File: src/rtl/fetch_bpred_unit.sv
`default_nettype none
// +--------------------------------------------------------------------------+
// | Module   : fetch_bpred_unit                                              |
// | Purpose  : Fetch-stage PC generator with a tagged, direct-mapped BTB     |
// |            and per-entry saturating direction counters.                  |
// | Options  : BPRED_STATS_EN - builds the lookup/mispredict stat counters   |
// | Revision : 1.0 - initial release                                         |
// +--------------------------------------------------------------------------+
module fetch_bpred_unit #(
  parameter logic [31:0] PC_INIT     = 32'h0,
  parameter int          BTB_ENTRIES = 64,
  parameter int          TAG_BITS    = 8,
  parameter int          CTR_BITS    = 2
) (
  input  logic        CLK,
  input  logic        nRST,
  input  logic        ihit,
  input  logic        pc_disable,
  input  logic        redirect_valid,
  input  logic [31:0] redirect_pc,
  input  logic        upd_valid,
  input  logic [31:0] upd_pc,
  input  logic [31:0] upd_target,
  input  logic        upd_taken,
  input  logic        upd_mispredict,
  output logic [31:0] pc_out,
  output logic [31:0] pcplusfour,
  output logic        pred_taken,
  output logic [31:0] pred_target,
  output logic [31:0] stat_lookups,
  output logic [31:0] stat_mispredicts
);

  localparam int                  IDX     = $clog2(BTB_ENTRIES);
  localparam logic [CTR_BITS-1:0] CTR_MAX = '1;
  localparam logic [CTR_BITS-1:0] CTR_WNT = CTR_BITS'((1 << (CTR_BITS - 1)) - 1);
  localparam logic [CTR_BITS-1:0] CTR_WT  = CTR_BITS'(1 << (CTR_BITS - 1));
  localparam logic [CTR_BITS-1:0] CTR_ONE = CTR_BITS'(1);

  // BTB storage: one slot per index, target kept word-aligned (bits [1:0] implied zero)
  logic                valid_q [BTB_ENTRIES];
  logic [TAG_BITS-1:0] tag_q   [BTB_ENTRIES];
  logic [29:0]         tgt_q   [BTB_ENTRIES];
  logic [CTR_BITS-1:0] ctr_q   [BTB_ENTRIES];

  logic [31:0] pc_q;
  logic [31:0] pc_d;

  // Lookup side, driven from the current fetch PC
  logic [IDX-1:0]      lk_idx;
  logic [TAG_BITS-1:0] lk_tag;
  logic                lk_hit;

  assign lk_idx      = pc_q[IDX+1:2];
  assign lk_tag      = pc_q[IDX+TAG_BITS+1:IDX+2];
  assign lk_hit      = valid_q[lk_idx] && (tag_q[lk_idx] == lk_tag);
  assign pred_taken  = lk_hit && ctr_q[lk_idx][CTR_BITS-1];
  assign pred_target = pred_taken ? {tgt_q[lk_idx], 2'b00} : 32'h0;

  assign pc_out     = pc_q;
  assign pcplusfour = pc_q + 32'd4;

  // Update side, driven from the resolved branch PC
  logic [IDX-1:0]      upd_idx;
  logic [TAG_BITS-1:0] upd_tag;
  logic                upd_hit;

  assign upd_idx = upd_pc[IDX+1:2];
  assign upd_tag = upd_pc[IDX+TAG_BITS+1:IDX+2];
  assign upd_hit = valid_q[upd_idx] && (tag_q[upd_idx] == upd_tag);

  // Next-PC selection: redirect beats everything, stall/miss holds the PC
  always_comb begin
    pc_d = pc_q;
    if (redirect_valid) begin
      pc_d = redirect_pc;
    end else if (ihit && !pc_disable) begin
      pc_d = pred_taken ? pred_target : pcplusfour;
    end
  end

  // Fetch PC register
  always_ff @(posedge CLK or negedge nRST) begin
    if (!nRST) begin
      pc_q <= PC_INIT;
    end else begin
      pc_q <= pc_d;
    end
  end

  // BTB training: hysteresis on hits, allocate only on a taken miss
  always_ff @(posedge CLK or negedge nRST) begin
    if (!nRST) begin
      for (int i = 0; i < BTB_ENTRIES; i++) begin
        valid_q[i] <= 1'b0;
        tag_q[i]   <= '0;
        tgt_q[i]   <= '0;
        ctr_q[i]   <= CTR_WNT;
      end
    end else if (upd_valid) begin
      if (upd_hit) begin
        if (upd_taken) begin
          if (ctr_q[upd_idx] != CTR_MAX) begin
            ctr_q[upd_idx] <= ctr_q[upd_idx] + CTR_ONE;
          end
          tgt_q[upd_idx] <= upd_target[31:2];
        end else if (ctr_q[upd_idx] != '0) begin
          ctr_q[upd_idx] <= ctr_q[upd_idx] - CTR_ONE;
        end
      end else if (upd_taken) begin
        valid_q[upd_idx] <= 1'b1;
        tag_q[upd_idx]   <= upd_tag;
        tgt_q[upd_idx]   <= upd_target[31:2];
        ctr_q[upd_idx]   <= CTR_WT;
      end
    end
  end

`ifdef BPRED_STATS_EN
  logic [31:0] stat_lookups_q;
  logic [31:0] stat_mispredicts_q;

  // Saturating event counters for predicted-taken fetches and mispredicts
  always_ff @(posedge CLK or negedge nRST) begin
    if (!nRST) begin
      stat_lookups_q     <= '0;
      stat_mispredicts_q <= '0;
    end else begin
      if (ihit && !pc_disable && !redirect_valid && pred_taken &&
          (stat_lookups_q != 32'hFFFF_FFFF)) begin
        stat_lookups_q <= stat_lookups_q + 32'd1;
      end
      if (upd_valid && upd_mispredict && (stat_mispredicts_q != 32'hFFFF_FFFF)) begin
        stat_mispredicts_q <= stat_mispredicts_q + 32'd1;
      end
    end
  end

  assign stat_lookups     = stat_lookups_q;
  assign stat_mispredicts = stat_mispredicts_q;
`else
  assign stat_lookups     = 32'h0;
  assign stat_mispredicts = 32'h0;
`endif

  // Address bits outside index/tag and the mispredict flag (stats off) are not consumed
  logic w_unused;
  assign w_unused = ^{upd_pc, upd_target[1:0], upd_mispredict};

endmodule
`default_nettype wire

File: config.mk
export PLATFORM = ihp-sg13g2
export DESIGN_NAME = fetch_bpred_unit
export DESIGN_NICKNAME = d
export VERILOG_FILES = /design/src/rtl/fetch_bpred_unit.sv
export SDC_FILE = /design/constraint.sdc
export NUM_CORES = 2
export LEC_CHECK = 0
export ABC_AREA = 1
export BUFFER_PORTS_ARGS = -buffer_cell sg13g2_buf_2
export CAP_MARGIN = 20
export CORE_MARGIN = 20
export CORE_UTILIZATION = 45
export DETAILED_ROUTE_END_ITERATION = 8
export PLACE_DENSITY = 0.71
export SLEW_MARGIN = 20
export SYNTH_ARGS = -nofsm -noshare
export SYNTH_HDL_FRONTEND = slang
export SYNTH_SLANG_ARGS = --single-unit
File: constraint.sdc
create_clock -name CLK -period 6.66 [get_ports CLK]
set_input_delay 0.999 -clock CLK [delete_from_list [all_inputs] [get_ports CLK]]
set_output_delay 0.999 -clock CLK [all_outputs]
set_load 0.02 [all_outputs]
Word level (Yosys, flattened, before mapping)

Index checks and enable logic that the tools add are counted.

Flip-flop bits (word level): 2656
Input port bits: 104
Output and inout port bits: 161
Logic and storage cells: 329

Add/sub/neg operators: 3
Order comparisons: 3
Equality and inequality tests: 4
Multiplexer cells: 42
Bitwise logic cells: 7
Reductions and logical operators: 13

Operator list:

| operator                                           | count |
|---|---|
| bitwise mux 1920 bit                               | 1 |
| 2-to-1 mux 128 bit                                 | 5 |
| bitwise mux 512 bit                                | 1 |
| bitwise mux 128 bit                                | 2 |
| binary-select mux 30 bit (select 6 bit)            | 1 |
| demux 30 bit (select 6 bit)                        | 1 |
| 2-to-1 mux 32 bit                                  | 4 |
| bitwise OR 64 bit                                  | 2 |
| binary-select mux 8 bit (select 6 bit)             | 2 |
| 2-to-1 mux 30 bit                                  | 3 |
| AND 64 bit                                         | 1 |
| NOT 64 bit                                         | 1 |
| demux 8 bit (select 6 bit)                         | 1 |
| 2-to-1 mux 8 bit                                   | 5 |
| adder 32 x 3 -> 32 bit, second input constant      | 1 |
| binary-select mux 2 bit (select 6 bit)             | 2 |
| == test 8 bit                                      | 2 |
| >= comparator 7 bit, second input constant         | 2 |
| NOT 6 -> 7 bit                                     | 2 |
| binary-select mux 1 bit (select 6 bit)             | 2 |
| demux 2 bit (select 6 bit)                         | 1 |
| 2-to-1 mux 2 bit                                   | 5 |
| nonzero test 2 bit                                 | 4 |
| < comparator 7 x 1 -> 1 bit, second input constant | 1 |
| other kinds (12)                                   | 20 |

Longest topological paths before layout

Word-level depth: 11
Depth in mapped cells: 28
Depth with buffers taken out: 21

Worst setup path after synthesis

No wires, ideal clock.

Path type: reg2out
Start point: register pc_q[3] (netlist: pc_out[3])
End point: output port pcplusfour[31]
Arrival: 1978 ps
Data required time: 5661 ps
Path slack: 3683 ps
Stages on the path, launching flop included: 19
Buffers on the path: 7
Path through: dfrbpq_1 > buf_8 > nand2_2 > buf_8 > nor3_2 > nand4_1 > buf_4 > nor3_2 > nand4_1 > buf_4 > nor3_2 > nand4_1 > buf_4 > nor3_2 > buf_8 > nand3_1 > buf_4 > nand2b_2 > and2_1

Longest elaborated chain between the ends: 1

RTL lines:

| what                     | line | RTL |
|---|---|---|
| start: declaration       | 46   | `logic [31:0] pc_q;` |
| start signal: assignment | 87   | `pc_q <= pc_d;` |
| adder 32 x 3 -> 32 bit   | 61   | `assign pcplusfour = pc_q + 32'd4;` |
| end: declaration         | 27   | `output logic [31:0] pcplusfour,` |

Every way passes these cells.

Worst setup path in the final report

Start point: register pc_q[3] (netlist: pc_out[3])
End point: output port pred_target[5]

Longest elaborated chain between the ends: 8
Elaborated cells between the ends (all ways): 17
Classes of those cells: 1 x eq/ne; 13 x mux; 1 x bitwise; 2 x reduce/logical

RTL lines:

| what                                                 | line       | RTL |
|---|---|---|
| NOT 6 -> 7 bit (not written as such) (*)             | 56, 57, 58 |  |
| binary-select mux 8 bit (select 6 bit)               | 56         | `assign lk_hit = valid_q[lk_idx] && (tag_q[lk_idx] == lk_tag);` |
| 2-to-1 mux 8 bit (not written as such) (2 in series) | 56         |  |
| == test 8 bit                                        | 56         |  |
| logical AND 1 bit                                    | 56         |  |
| logical AND 1 bit                                    | 57         | `assign pred_taken = lk_hit && ctr_q[lk_idx][CTR_BITS-1];` |
| 2-to-1 mux 32 bit (*)                                | 58         | `assign pred_target = pred_taken ? {tgt_q[lk_idx], 2'b00} : 32'h0;` |
| end: declaration                                     | 29         | `output logic [31:0] pred_target,` |

Mark *: on every way between the ends. The rest lies on a longest branch, timed or not. The select of a mux whose other input is x is not followed.

==> results.md <==
- Outcome: finished, violations left
- Failing checks: max-fanout violations
- DRT Pass-1 Iters: 7
- Area after DPL: roughly 240000 sq um
- CP cell instances: nand2_2 > inv_2 > buf_1 > buf_2 > buf_1 > buf_1 > buf_1 > buf_1 > buf_1 > a22oi_1 > a21oi_1 > o21ai_1 > nand3_1 > nand3_1 > nand2_1 > nand2_1 > inv_1 > buf_2
- Peak Freq: 177 MHz
- Synth top area share: about 55%
- DR iter-0 viols: 9349
- Gr ovfl total: 0
- Final Hold Vio Count: 0
- Tot Pwr: 43.1 mW
- Lkg Pwr: ~18000 nW
- Layout area overhead: 9.99%
- Routed len/inst: 38.1 um
- Number of H-tree levels: 6
- Mapped Area: approximately 230000 sq um
- Clock Latency Late Sink: roughly 0.47 ns
- Die X: 763 um
- Setup TNS: 0 ns
- Syn. warnings: 1
- Post-route ant nets: 0
- Critical Path Start Type: flop
- Hold Crit Class: flop to flop
- # hold bufs at CTS: 0
- Max-fanout violation count: 1
- Max Cap Viol: 0
- Mean Syn Cell Area: 16.0 sq um
- CP arrival: 4.66 ns
- List of most frequent post-synthesis cells: nand2_1 (3616), o21ai_1 (2692), dfrbpq_1 (2656)
- Final hold slack: 0.286 ns
- Share of cells above drive strength 1: 4.72%
- Nets: between 15000 and 20000
- # DRC: 0
- Metal4 routed WL: approximately 43 mm
- WL Metal2: about 270 mm
- Max incr delay on CP: 0.39 ns
- RSZ-0062 raised after global routing: no
- DIE HEIGHT: 763 um
- DRT Wirelength: a little over 600 mm
- Library cells used by synthesis: 36
- Data required time of the worst path: 5.66 ns
- Post-CTS setup buffer count: 0
- Worst Skew: around 0.028 ns
- Slew Limit Fails: 0
- First-pass GRT wire length: 889 mm
- Post-DP HPWL: 467 mm
- Starting Density: 45.3%
- CTS resizes: 0
- Vias: roughly 120k
- Critical path class: flop to primary output
- GPL Wtd Cong: 0.545
- Period utilization: around 85%
- Reg clk slew, reported paths: 0.02 ns
- Worst path slowest cell: nand2_2
- CTS Root Cell: buf_16
- Die area: between 500000 and 600000 sq um
- Vias in the first global route: roughly 110k
- Seq/Total Area, Yosys: 55.4%
- Cell Rows: 190
- Dominant synthesized flop cell: dfrbpq_1
- Final worst path period need: 5.66 ns
- Num tapcells: 0
- Vias/cell: 7.29
- Least-Margin Pin Slew: about 1 ns
- Critical path capture point type: primary output
- Clock tree buffer depth: 4
- Largest net degree at the start of global routing: 9
- Port buffer count: 177
- Most frequent cell after synthesis: nand2_1
- Worst slew margin: 60.4%
- Core ar.: 519000 sq um
- CTS Buf Count: 405
- Cell area power density: 167 nW/um^2
- Yosys reg bits: 2656
- Metal3 WL: around 300 mm
- CTS sink count: 2656
- Area leader, netlist: dfrbpq_1
- Final Util: between 40% and 50%
- Crit-path max FO: 9
- Total global-route track usage: 13.0%
- Gate Count Post-Synth: 14600
- Design area: about 260000 sq um
- Worst IR drop on VDD: 9060 uV
- CTS tree: done
- Synth top area cells: dfrbpq_1 (55%), nand2_1 (11%), o21ai_1 (10%)
- Top cell by count, worst path: buf_1
- Final setup fails: 0
- I/O pins: 265
- Initial antenna violation count: 5
==> cell families (layout without fill, tap and decap cells) <==
family	count (synthesis)	count (layout)	synth area share (%)
buffers and inverters	2042	3470	8.22
flip-flops	2656	2656	55.4
XOR/XNOR	19	19	0.117
other	1	68	0.00309
AO/OA/AOI/OAI	4501	4501	18.2
AND/OR/NAND/NOR	5423	5423	18.1
==> registers in the layout, summed over array words and instances (netlist names) <==
register / flops
pc_out: 32
valid_q: 64
ctr_q: 128
tgt_q: 1920
tag_q: 512
==> power breakdown <==
group | internal, mW | switching [mW]
Clock | 9.96 | 5.06
Sequential | 23.4 | 0.581
Combinational | 1.13 | 2.92
==> per-stage QoR <==
stage          std cells  worst slack (ns)
2_1_floorplan      14700              3.68
3_3_place_gp       15700              1.51
3_5_place_dp       15700              1.53
4_1_cts            16100             0.850
5_1_grt            16100             0.614
6_report           16100              1.00
==> layout by cell type, fill, tap and decap left out, drive strengths merged, types with 46 or more instances in the layout <==
| master | instances |
|---|---|
| nor2b | 80 |
| a22oi | 1045 |
| nor2 | 534 |
| o21ai | 2692 |
| nand2 | 3673 |
| dfrbpq | 2656 |
| buf | 3054 |
| inv | 416 |
| nor3 | 46 |
| nand4 | 265 |
| nand3 | 717 |
| tielo | 66 |
| a21oi | 742 |
| nand2b | 60 |
==> path summary, 6_finish.rpt <==
path | from | end | slack, ns | cells past startpoint
worst max-delay path | pc_out[3] | pred_target[5] | 1.00 | 18
worst min-delay path | tgt_q[1643] | tgt_q[1643] | 0.29 | 2
worst max register to register | pc_out[3] | pc_out[31] | 2.30 | 19
worst min register to register | tgt_q[1643] | tgt_q[1643] | 0.29 | 2
max in group asynchronous | nRST | tag_q[270] | 3.79 | 8
min in group asynchronous | nRST | tag_q[115] | 1.22 | 2
==> critical path, delay by kind of cell (launching register included) <==
kind	cells	cell delay (ns)
buffers and inverters	10	2.33
and+or+nand+nor	5	1.19
DFF	1	0.35
AOI/OAI and AO/OA	3	0.29
==> per-layer routing <==
layer   track usage [%]  vias to the layer above  share of wire (%)
Metal5            0.179                        -               0.64
Metal4            0.662                      215                6.9
Metal3             22.6                     5706                 48
Metal2             28.9                    56700                 44
Metal1                -                    54900                  -
==> final cells by class <==
class | count | area [sq um]
Antenna cell | 2 | 10.9
Clock buffer | 457 | 20700
Fill cell | 29000 | 260000
Inverter | 416 | 2290
Multi-Input combinational cell | 9943 | 85500
Sequential cell | 2656 | 130000
Tie cell | 66 | 479
Timing Repair Buffer | 2597 | 19300
Note: power is estimated with default switching activity, not from simulation.
